`src/rtl/calc_pkg.sv`:
```
// rtl/calc_pkg.sv - shared encodings for the calculator keyboard front end
package calc_pkg;

    localparam int MAX_DIGITS_DEF = 3;

    typedef enum logic [2:0] {
        MODE_NONE = 3'd0,
        MODE_ADD  = 3'd1,
        MODE_SUB  = 3'd2,
        MODE_MUL  = 3'd3,
        MODE_DIV  = 3'd4
    } mode_e;

    typedef enum logic [1:0] {
        VC_IDLE = 2'b00,
        VC_OK   = 2'b01,
        VC_OVF  = 2'b10,
        VC_INV  = 2'b11
    } vc_e;

    typedef enum logic [2:0] {
        CL_NONE,
        CL_DIGIT,
        CL_OP,
        CL_BS,
        CL_PRINT,
        CL_CLEAR,
        CL_INV
    } class_e;

    typedef struct packed {
        class_e     cls;
        logic [3:0] digit;
        mode_e      mode;
    } char_info_t;

    localparam logic [6:0] CH_BS    = 7'd8;
    localparam logic [6:0] CH_ENTER = 7'd13;
    localparam logic [6:0] CH_EQ    = 7'd61;
    localparam logic [6:0] CH_ZERO  = 7'd48;
    localparam logic [6:0] CH_NINE  = 7'd57;
    localparam logic [6:0] CH_PLUS  = 7'd43;
    localparam logic [6:0] CH_MINUS = 7'd45;
    localparam logic [6:0] CH_STAR  = 7'd42;
    localparam logic [6:0] CH_SLASH = 7'd47;
    localparam logic [6:0] CH_A     = 7'd97;
    localparam logic [6:0] CH_S     = 7'd115;
    localparam logic [6:0] CH_M     = 7'd109;
    localparam logic [6:0] CH_D     = 7'd100;
    localparam logic [6:0] CH_C     = 7'd99;

endpackage

```
`src/rtl/ascii_classify.sv`:
```
// rtl/ascii_classify.sv - combinational character classifier
module ascii_classify
    import calc_pkg::*;
(
    input  logic [12:0] ascii_in,
    output char_info_t  info
);

    logic [6:0] code;
    logic [6:0] folded;
    logic [6:0] digit_off;

    always_comb begin
        code      = ascii_in[6:0];
        digit_off = code - CH_ZERO;
        // uppercase letters fold onto lowercase so one table serves both
        folded    = (code >= 7'd65 && code <= 7'd90) ? (code | 7'h20) : code;

        info.cls   = CL_INV;
        info.digit = 4'd0;
        info.mode  = MODE_NONE;

        if (ascii_in == 13'd0) begin
            info.cls = CL_NONE;
        end else if (ascii_in[12:7] != 6'd0) begin
            info.cls = CL_INV;
        end else if (code >= CH_ZERO && code <= CH_NINE) begin
            info.cls   = CL_DIGIT;
            info.digit = digit_off[3:0];
        end else begin
            case (folded)
                CH_A, CH_PLUS: begin
                    info.cls  = CL_OP;
                    info.mode = MODE_ADD;
                end
                CH_S, CH_MINUS: begin
                    info.cls  = CL_OP;
                    info.mode = MODE_SUB;
                end
                CH_M, CH_STAR: begin
                    info.cls  = CL_OP;
                    info.mode = MODE_MUL;
                end
                CH_D, CH_SLASH: begin
                    info.cls  = CL_OP;
                    info.mode = MODE_DIV;
                end
                CH_BS:           info.cls = CL_BS;
                CH_ENTER, CH_EQ: info.cls = CL_PRINT;
                CH_C:            info.cls = CL_CLEAR;
                default:         info.cls = CL_INV;
            endcase
        end
    end

endmodule

```
`src/rtl/data_interpreter.sv`:
```
// rtl/data_interpreter.sv - keyboard character decoder and operand accumulator
module data_interpreter
    import calc_pkg::*;
#(
    parameter int MAX_DIGITS = MAX_DIGITS_DEF
) (
    input  logic        clk,
    input  logic        rst,
    input  logic [12:0] ASCII_in,
    output logic [2:0]  modeSelect,
    output logic [1:0]  validCheck,
    output logic [9:0]  numOut,
    output logic        printEnable
);

    localparam int CW = $clog2(MAX_DIGITS + 1);

    char_info_t  info;
    logic [12:0] last_code_q, last_code_d;
    logic [CW-1:0] digit_cnt_q, digit_cnt_d;
    logic        new_entry_q, new_entry_d;
    mode_e       mode_q, mode_d;
    vc_e         vc_q, vc_d;
    logic [9:0]  num_q, num_d;
    logic        print_q, print_d;
    logic        process;

    ascii_classify u_classify (
        .ascii_in (ASCII_in),
        .info     (info)
    );

    assign process = (ASCII_in != last_code_q) && (info.cls != CL_NONE);

    always_comb begin
        last_code_d = ASCII_in;
        digit_cnt_d = digit_cnt_q;
        new_entry_d = new_entry_q;
        mode_d      = mode_q;
        vc_d        = vc_q;
        num_d       = num_q;
        print_d     = 1'b0;

        if (process) begin
            case (info.cls)
                CL_DIGIT: begin
                    vc_d = VC_OK;
                    if (new_entry_q) begin
                        num_d       = {6'd0, info.digit};
                        digit_cnt_d = CW'(1);
                        new_entry_d = 1'b0;
                    end else if (digit_cnt_q < CW'(MAX_DIGITS)) begin
                        // digit_cnt below the limit bounds num_q*10+d within 10 bits
                        num_d       = num_q * 10'd10 + {6'd0, info.digit};
                        digit_cnt_d = digit_cnt_q + CW'(1);
                    end else begin
                        vc_d = VC_OVF;
                    end
                end
                CL_OP: begin
                    mode_d      = info.mode;
                    vc_d        = VC_OK;
                    new_entry_d = 1'b1;
                end
                CL_BS: begin
                    num_d = num_q / 10'd10;
                    if (digit_cnt_q != '0)
                        digit_cnt_d = digit_cnt_q - CW'(1);
                    vc_d = VC_OK;
                end
                CL_PRINT: begin
                    print_d     = 1'b1;
                    vc_d        = VC_OK;
                    new_entry_d = 1'b1;
                end
                CL_CLEAR: begin
                    num_d       = 10'd0;
                    mode_d      = MODE_NONE;
                    digit_cnt_d = '0;
                    new_entry_d = 1'b1;
                    vc_d        = VC_OK;
                end
                default: vc_d = VC_INV;
            endcase
        end
    end

    always_ff @(posedge clk or posedge rst) begin
        if (rst) begin
            last_code_q <= 13'd0;
            digit_cnt_q <= '0;
            new_entry_q <= 1'b1;
            mode_q      <= MODE_NONE;
            vc_q        <= VC_IDLE;
            num_q       <= 10'd0;
            print_q     <= 1'b0;
        end else begin
            last_code_q <= last_code_d;
            digit_cnt_q <= digit_cnt_d;
            new_entry_q <= new_entry_d;
            mode_q      <= mode_d;
            vc_q        <= vc_d;
            num_q       <= num_d;
            print_q     <= print_d;
        end
    end

    assign modeSelect  = mode_q;
    assign validCheck  = vc_q;
    assign numOut      = num_q;
    assign printEnable = print_q;

endmodule

```
`config.mk`:
```
export PLATFORM = ihp-sg13g2
export DESIGN_NAME = data_interpreter
export DESIGN_NICKNAME = d
export VERILOG_FILES = /design/src/rtl/calc_pkg.sv /design/src/rtl/ascii_classify.sv /design/src/rtl/data_interpreter.sv
export SDC_FILE = /design/constraint.sdc
export NUM_CORES = 1
export LEC_CHECK = 0
export ABC_AREA = 0
export ABC_CLOCK_PERIOD_IN_PS = 1600
export BUFFER_PORTS_ARGS = -buffer_cell sg13g2_buf_1
export CAP_MARGIN = 0
export CORE_ASPECT_RATIO = 0.5
export CORE_UTILIZATION = 38
export DETAILED_ROUTE_END_ITERATION = 10
export PLACE_DENSITY = 0.64
export SYNTH_ARGS = -nofsm -noshare
export SYNTH_HDL_FRONTEND = slang
export SYNTH_SLANG_ARGS = --single-unit
```
`constraint.sdc`:
```
create_clock -name clk -period 1.6 [get_ports clk]
set_input_delay 0.08 -clock clk [delete_from_list [all_inputs] [get_ports clk]]
set_output_delay 0.08 -clock clk [all_outputs]
set_load 0.01 [all_outputs]
```
[Yosys cells after proc, flatten, opt, wreduce, memory -nomap -nowiden]
Index checks and enable logic that the tools add are counted.
Operators by class
  $add $sub $neg: 4
  multiply operators: 1
  div/mod/pow operators: 1
  order comparisons: 5
  equal/unequal tests: 20
  shift-type cells: 0
  muxes and demuxes: 24
  bitwise gates (word level): 0
  reductions and logical operators: 22
Operators by type and width (number)
  $eq A7 B6 Y1 const B: 5
  $eq A7 B7 Y1 const B: 5
  $pmux W10 S3: 1
  $pmux W3 S4: 2
  $mux W10: 2
  $eq A7 B4 Y1 const B: 2
  $mux W7: 2
  $logic_not A13 Y1: 1
  $ne A13 B13 Y1: 1
  $mux W3: 4
  $add A10 B4 Y10: 1
  $div A10 B4 Y10 const B: 1
  $mul A10 B3 Y9 const B: 1
  $mux W2: 5
  $reduce_or A2 Y1: 5
  $reduce_or A8 Y1: 1
  $ge A7 B6 Y1 const B: 1
  $ge A7 B7 Y1 const B: 1
  $le A7 B6 Y1 const B: 1
  $le A7 B7 Y1 const B: 1
  $eq A3 B2 Y1 const B: 2
  $eq A3 B3 Y1 const B: 2
  $mux W6: 1
  $pmux W2 S3: 1
  other kinds (21): 28
Word-level totals
  flip-flop bits (word level): 32
  latch bits: 0
  RAM bits: 0
  ROM bits: 0
  input bits: 15
  output and inout bits: 16
  logic and storage cells: 84
  memories: 0

[Logic depth before layout (Yosys ltp)]
Gate-level depths: netlist of run 1.
  depth in word-level cells: 13
  gate-level depth with buffers: 11
  depth with buffers taken out: 8

[By module]
From an unflattened synthesis of run 1, not the netlist that was laid out.
Unflattened totals
  cells, all modules: 485
  area total of the unflattened synthesis: 6252.1 um^2
By module, submodules not included
  data_interpreter: times used 1, cells each 421, area each 5606.2 um^2, sequential area each 1567.6 um^2
  ascii_classify: times used 1, cells each 64, area each 645.9 um^2, sequential area each 0.0 um^2

[Least setup slack after synthesis of run 1]
OpenSTA, ideal clock, no wires.
  path type: flip-flop to flip-flop
  from: register num_q[4], in the netlist numOut[4]
  to: register num_q[0], in the netlist numOut[0]
  setup time: 0.123 ns
  arrival: 1.224 ns
  data required time: 1.477 ns
  setup slack: 0.253 ns
  stages on the path, launching flop included: 11
  path buffers: 2
  clock period less this slack: 1.347 ns
  path through: dfrbpq_1 buf_2 nor2b_2 a21oi_1 or3_1 a221oi_1 buf_2 nand4_1 a21o_1 nand4_1 o21ai_1
On the way
  word-level cells in the longest chain between the ends: 2
Ends and longest elaborated chain
  start: declaration: line data_interpreter.sv:24  | logic [9:0] num_q, num_d;
  start signal: assignment: line data_interpreter.sv:103  | num_q <= num_d;
  $div A10 B4 Y10: line data_interpreter.sv:66  | num_d = num_q / 10'd10;
  $pmux W10 S3: line data_interpreter.sv:45  | case (info.cls)
No other way between the ends.
A chain may end at the register's enable or synchronous reset.

[Worst setup path in the final report of run 1]
Same ends and word-level chain as after synthesis.

==> results of run 1 <==
## through the flow
stage	utilization [%]	hold WS, ps	TNS (ps)	cell area, um^2
2_1_floorplan	-	112.2	0	5588
3_3_place_gp	42.57	200.3	-78.35	6049
3_5_place_dp	42.57	208.3	-26.76	6049
4_1_cts	44.06	23.97	0	6261
5_1_grt	44.46	22.62	-18.06	6318
6_report	44.46	34.48	0	6318
## power by group through the flow
stage	clock network (mW)	logic (mW)	registers (mW)
final	0.624	0.204	1.10
after global routing	0.675	0.227	1.10
after CTS	0.637	0.202	1.10
after detailed placement	0	0.201	1.11
after global placement	0	0.199	1.11
after floorplan	0	0.146	1.10
## state kept, by name (all words and copies together), names as in the netlist
| register | flops |
|---|---|
| numOut | 10 |
| new_entry_q | 1 |
| last_code_q | 13 |
| modeSelect | 3 |
| validCheck | 2 |
| digit_cnt_q | 2 |
| printEnable | 1 |
## path summary, 6_finish.rpt
check / cells past startpoint / start / to / slack (ps)
worst max register to register: 9 / numOut[4]$_DFFE_PP0P_ / numOut[0]$_DFFE_PP0P_ / 100
worst min register to register: 1 / modeSelect[1]$_DFFE_PP0P_ / modeSelect[1]$_DFFE_PP0P_ / 310
worst max-delay path: 9 / numOut[4]$_DFFE_PP0P_ / numOut[0]$_DFFE_PP0P_ / 100
max in group asynchronous: 3 / rst / numOut[6]$_DFFE_PP0P_ / 1030
worst min-delay path: 1 / ASCII_in[11] / last_code_q[11]$_DFF_PP0_ / 30
min in group asynchronous: 2 / rst / digit_cnt_q[1]$_DFFE_PP0P_ / 270
## worst register-to-register path, stage by stage, from the launching register on
cell and delay [ps]:
dfrbpq_2 230, buf_2 130, buf_1 180, nand3_1 140
a21o_1 150, a21oi_1 120, nor2_2 110, mux2_1 150
a22oi_1 60, o21ai_1 110
## area by class of cell
| type | count | area (um^2) | share of cell area [%] |
|---|---|---|---|
| Clock buffer | 9 | 212.3 | 3.360 |
| Timing Repair Buffer | 119 | 954.4 | 15.11 |
| Sequential cell | 32 | 1577 | 24.96 |
| Inverter | 17 | 92.53 | 1.465 |
| Multi-Input combinational cell | 338 | 3482 | 55.11 |
## logic make-up (layout without fill, tap and decap cells)
| group | after synthesis | in the layout |
|---|---|---|
| xor+xnor | 31 | 31 |
| compound gates | 106 | 106 |
| simple gates | 190 | 190 |
| flops | 32 | 32 |
| mux | 11 | 11 |
| buf+inv | 57 | 145 |
## routing by layer
metal	up-vias	global-route usage, %	part of all wire, %
Metal5	-	0	0
Metal4	0	0.1299	3.0
Metal3	79	10.95	46
Metal2	1491	16.77	51
Metal1	1679	-	-
## repair_timing
action                     CTS  global route
hold endpoints to repair     0             0
setup buffers                0             3
setup endpoints to repair    0             6
gates resized for setup      0            11
## layout by cell type (no fill, tap or decap)
| master | instances |
|---|---|
| a21o_1 | 11 |
| a21oi_1 | 24 |
| a21oi_2 | 3 |
| a221oi_1 | 8 |
| a22oi_1 | 14 |
| and2_1 | 14 |
| and3_1 | 4 |
| and4_1 | 1 |
| buf_1 | 104 |
| buf_2 | 10 |
| buf_4 | 1 |
| buf_8 | 13 |
| dfrbpq_1 | 27 |
| dfrbpq_2 | 5 |
| inv_1 | 17 |
| mux2_1 | 11 |
| nand2_1 | 44 |
| nand2_2 | 1 |
| nand2b_1 | 6 |
| nand3_1 | 14 |
| nand3b_1 | 3 |
| nand4_1 | 10 |
| nor2_1 | 33 |
| nor2_2 | 1 |
| nor2b_1 | 14 |
| nor2b_2 | 3 |
| nor3_1 | 18 |
| nor3_2 | 3 |
| nor4_1 | 8 |
| nor4_2 | 3 |
| o21ai_1 | 46 |
| or2_1 | 4 |
| or3_1 | 5 |
| or4_1 | 1 |
| xnor2_1 | 21 |
| xor2_1 | 10 |
==> results_dict.tcl, run 1 <==
set metrics [dict create \
    status "finished, final reports clean" \
    end_kind "register" \
    dr.pass1.iters 4 \
    holdBufCountCts 0 \
    antenna_left 0 \
    ys.flop_type "dfrbpq_1" \
    yosys_warnings 1 \
    path_delay_family "compound AO/OA/AOI/OAI gates" \
    gr-total-overflow 0 \
    start_kind "register" \
    start_util_pct 39.33 \
    fin_cells 515 \
    boundaryPins 31 \
    yosys.area_share.simple_pct 30.98 \
    clk_pin_slew_ps 30 \
    p_leak_nw 518.0 \
    cts_tree "built" \
    finalHoldViolCount 0 \
    gp_congestion 0.4600 \
    power.density_nw_per_um2 305.3 \
    cts_root_buf "buf_8" \
    synthesis.area_um2 5588 \
    clockBufferDepth 2 \
    crit_slowest_cell "dfrbpq_2" \
    synth_xor_area_share_pct 8.053 \
    antenna_found_initial 0 \
    synth_cell_type_count 35 \
    metal4_length_um 357 \
    synth_fp_nets 442 \
    dieWidth_um 206.5 \
    crit_fanout 7 \
    synthTopCellsByArea "dfrbpq_1 (28%), o21ai_1 (7.5%), nand2_1 (5.7%)" \
    synthMuxAreaShare_pct 3.572 \
    grt_pass1_vias 3329 \
    metal2Wirelength_mm 6.128 \
    grt_max_degree 9 \
    critPathMaxStageDelay_ps 230 \
    crit_arrival_ps 1540 \
    fin_ws_ps 96.93 \
    drtIter0Drc 202 \
    synth_most_common_cell "o21ai_1" \
    crit_chain "buf_2 -> buf_1 -> nand3_1 -> a21o_1 -> a21oi_1 -> nor2_2 -> mux2_1 -> a22oi_1 -> o21ai_1" \
    dieHeight_um 120.8 \
    routed-wl-metal3_mm 5.428 \
    grt_usage_pct 6.782 \
    period_minus_slack_ps 1503 \
    htreeDepth 3 \
    final_max_slew_viol_count 0 \
    switchingPower_mw 0.3432 \
    setup_violations 0 \
    seq_area_frac_synth_pct 28.05 \
    core-area_um2 14210 \
    synth-compound-area-share_pct 19.34 \
    drv_fanout 0 \
    ys_seq_elements 32 \
    crit_required_ps 1630 \
    syn2layout_area_growth_pct 13.05 \
    worst-path-buf-inv 2 \
    via_count 3249 \
    syn_inst 427 \
    wirelength_mm 11.91 \
    placed_cells 503 \
    insertion_delay_ps 170 \
    hold_path.class "primary input to register" \
    pwr-share-comb_pct 10.6 \
    maxCapViolations 0 \
    place_ws_ps -26.76 \
    dpl.hpwl_mm 9.556 \
    row_count 22 \
    slew_headroom_pct 89.99 \
    wl_per_cell_um 23.13 \
    synth_comb_area_leader "simple AND/OR/NAND/NOR gates" \
    fin_skew_ps 2.081 \
    syn_avg_cell_area_um2 13.09 \
    p_int_mw 1.585 \
    total_power_mw 1.929 \
    rsz0062_at_grt "yes" \
    die-area_um2 24930 \
    p_clk_share_pct 32.4 \
    synth_area_leader_cell "dfrbpq_1" \
    fillers 906 \
    synth_top_area_share_pct 28.05 \
    via_per_inst 6.309 \
    grt_pass1_wl_mm 19.81 \
    cts_made_buffers 9 \
    setup.worst_path.class "register to register" \
    post-route-period-util_pct 93.94 \
    num-nets-final 532 \
    drive_gt1_share_pct 8.350 \
    antennaDiodeCount 0 \
    taps 0 \
    netlist_top_cells_count "o21ai_1 (46), nand2_1 (44), nor2_1 (33)" \
    max_freq_mhz 665.3 \
    swShare_pct 17.79 \
    drc_errors 0 \
    irDropWorstVdd_mv 3.692 \
    cts_sinks 32 \
    io_buffers 30 \
    seqPwrFrac_pct 57.1 \
    worst_pin_slew_ps 251.1 \
]
(Power assumes the default switching activity.)
==> run 2, diff against run 1 <==
--- a/config.mk
+++ b/config.mk
@@ -12,7 +12,7 @@
 export CORE_ASPECT_RATIO = 0.5
 export CORE_UTILIZATION = 38
 export DETAILED_ROUTE_END_ITERATION = 10
-export PLACE_DENSITY = 0.64
+export PLACE_DENSITY = 0.58
 export SYNTH_ARGS = -nofsm -noshare
 export SYNTH_HDL_FRONTEND = slang
 export SYNTH_SLANG_ARGS = --single-unit
==> run 2 against run 1 <==
  * Utilization is 0.74 points lower
  * Hold slack worse by 1.2 ps
  * Wire length is 0.50% lower
  * Combinational power is 4% lower
  * Clock skew is 0.60 ps higher
  * Clock power is 2% higher
  * Total power is 0.11% higher
  * Count of clock-buffer cells in the layout stayed put
  * Critical endpoint unchanged
  * Largest power group unchanged
==> results_dict.tcl, run 2 (synthesis results as in run 1) <==
set metrics [dict create \
    clockBufferDepth 2 \
    gr-total-overflow 0 \
    end_kind "register" \
    status "finished, final reports clean" \
    hold_path.class "primary input to register" \
    boundaryPins 31 \
    via_per_inst 6.310 \
    routed-wl-metal3_mm 5.319 \
    final_common_cell "buf_1" \
    crit_fanout 8 \
    rr_worst_depth 9 \
    fin_area_um2 6213 \
    cts_made_buffers 9 \
    rsz0062_at_grt "no" \
    p_leak_nw 523.4 \
    wirelength_mm 11.85 \
    power.density_nw_per_um2 310.8 \
    r2r-start "numOut[5]$_DFFE_PP0P_" \
    insertion_delay_ps 170 \
    via_count 3218 \
    layout_common_cells "buf_1 (104), o21ai_1 (46), nand2_1 (44), nor2_1 (33), dfrbpq_1 (28)" \
    max_freq_mhz 656.3 \
    cts_tree "built" \
    post-route-period-util_pct 95.23 \
    num-nets-final 527 \
    endpoint "numOut[0]$_DFFE_PP0P_" \
    drive_gt1_share_pct 6.863 \
    setup.worst_path.class "register to register" \
    drv_fanout 0 \
    grt_usage_pct 6.622 \
    crit_arrival_ps 1560 \
    final_max_slew_viol_count 0 \
    maxCapViolations 0 \
    irDropWorstVdd_mv 2.460 \
    postPlaceCellArea_um2 5982 \
    total_power_mw 1.931 \
    metal4_length_um 425 \
    drtIter0Drc 205 \
    start_util_pct 39.33 \
    worst_pin_slew_ps 247.9 \
    r2r_slack_ps 80 \
    cts_sinks 32 \
    cts_root_buf "buf_8" \
    antenna_left 0 \
    fin_skew_ps 2.681 \
    setup.worst_path.start "numOut[5]$_DFFE_PP0P_" \
    row_count 22 \
    slew_headroom_pct 90.11 \
    core-area_um2 14210 \
    dieWidth_um 206.5 \
    dr.pass1.iters 4 \
    dieHeight_um 120.8 \
    period_minus_slack_ps 1524 \
    topRoutingLayerUsed "Metal5" \
    grt_pass1_vias 3200 \
    setup_violations 0 \
    dpl.hpwl_mm 9.439 \
    syn2layout_area_growth_pct 11.17 \
    antennaDiodeCount 0 \
    fillers 908 \
    io_buffers 30 \
    drc_errors 0 \
    grt_max_degree 9 \
    gp_congestion 0.4676 \
    clk_pin_slew_ps 30 \
    die-area_um2 24930 \
    finalHoldViolCount 0 \
    wl_per_cell_um 23.24 \
    regMostFlops "last_code_q" \
    taps 0 \
    start_kind "register" \
    antenna_found_initial 0 \
    largest_reg_flops 13 \
    metal2Wirelength_mm 6.080 \
    reg2reg_to "numOut[0]$_DFFE_PP0P_" \
    htreeDepth 3 \
    grt_pass1_wl_mm 19.50 \
    crit_required_ps 1640 \
    cts_setup_buffers 0 \
]
==> run 2: cell types whose count changed in the layout (fill, tap and decap cells not counted) <==
cell,change
buf_8,-3
a21oi_1,+1
a21oi_2,-1
buf_2,-1
buf_4,-1
dfrbpq_1,+1
dfrbpq_2,-1
nor2b_1,+1
nor2b_2,-1
==> run 2: layout make-up <==
type	instances	area [um^2]	share of cell area [%]
clock buffers	9	212.3	3.417
inverters	17	92.53	1.489
multi-input cells	338	3473	55.90
flip-flops and latches	32	1575	25.35
repair buffers	114	860.0	13.84
==> run 2: worst max-delay path: stages (launching register included) <==
cell and delay, ps:
dfrbpq_2 230, buf_1 110, or3_1 110, a21oi_1 70
or3_1 170, a221oi_1 170, buf_2 170, mux2_1 130
nand4_1 140, o21ai_1 100
==> run 2: how the worst min path moves through the flow <==
stage / from / to / slack, ps / cells past startpoint
after detailed placement: ASCII_in[11] / last_code_q[11]$_DFF_PP0_ / 200 / 1
after global placement: ASCII_in[7] / last_code_q[7]$_DFF_PP0_ / 200 / 1
final: ASCII_in[11] / last_code_q[11]$_DFF_PP0_ / 30 / 1
after floorplan: ASCII_in[0] / last_code_q[0]$_DFF_PP0_ / 110 / 0
after CTS: ASCII_in[11] / last_code_q[11]$_DFF_PP0_ / 20 / 1
after global routing: ASCII_in[11] / last_code_q[11]$_DFF_PP0_ / 20 / 1
==> run 2: routing by layer <==
metal	vias to the layer above	GRT usage, %
Metal1	1679	-
Metal2	1458	17.11
Metal3	79	10.14
Metal4	2	0.1299
Metal5	-	0
==> run 2: power by group <==
group	switching (mW)	internal [mW]
Sequential	0.0123	1.09
Combinational	0.117	0.0776
Clock	0.224	0.412
==> run 2: through the flow <==
stage / util (%) / cells / setup slack [ps] / TNS (ps) / hold WS, ps
detailed placement: 42.10 / 501 / -12.16 / -12.16 / 202.9
CTS: 43.59 / 510 / 25.37 / 0 / 22.16
finish: 43.72 / 510 / 76.26 / 0 / 33.31
floorplan: - / 427 / 252.9 / 0 / 112.2
global route: 43.72 / 510 / 4.707 / 0 / 16.33
global placement: 42.10 / 501 / 3.900 / 0 / 199.7
==> run 2: what timing repair did <==
item | in CTS | in global routing
endpoints found under the setup margin | 0 | 6
resized for setup | 0 | 5
hold buffers | 0 | 0
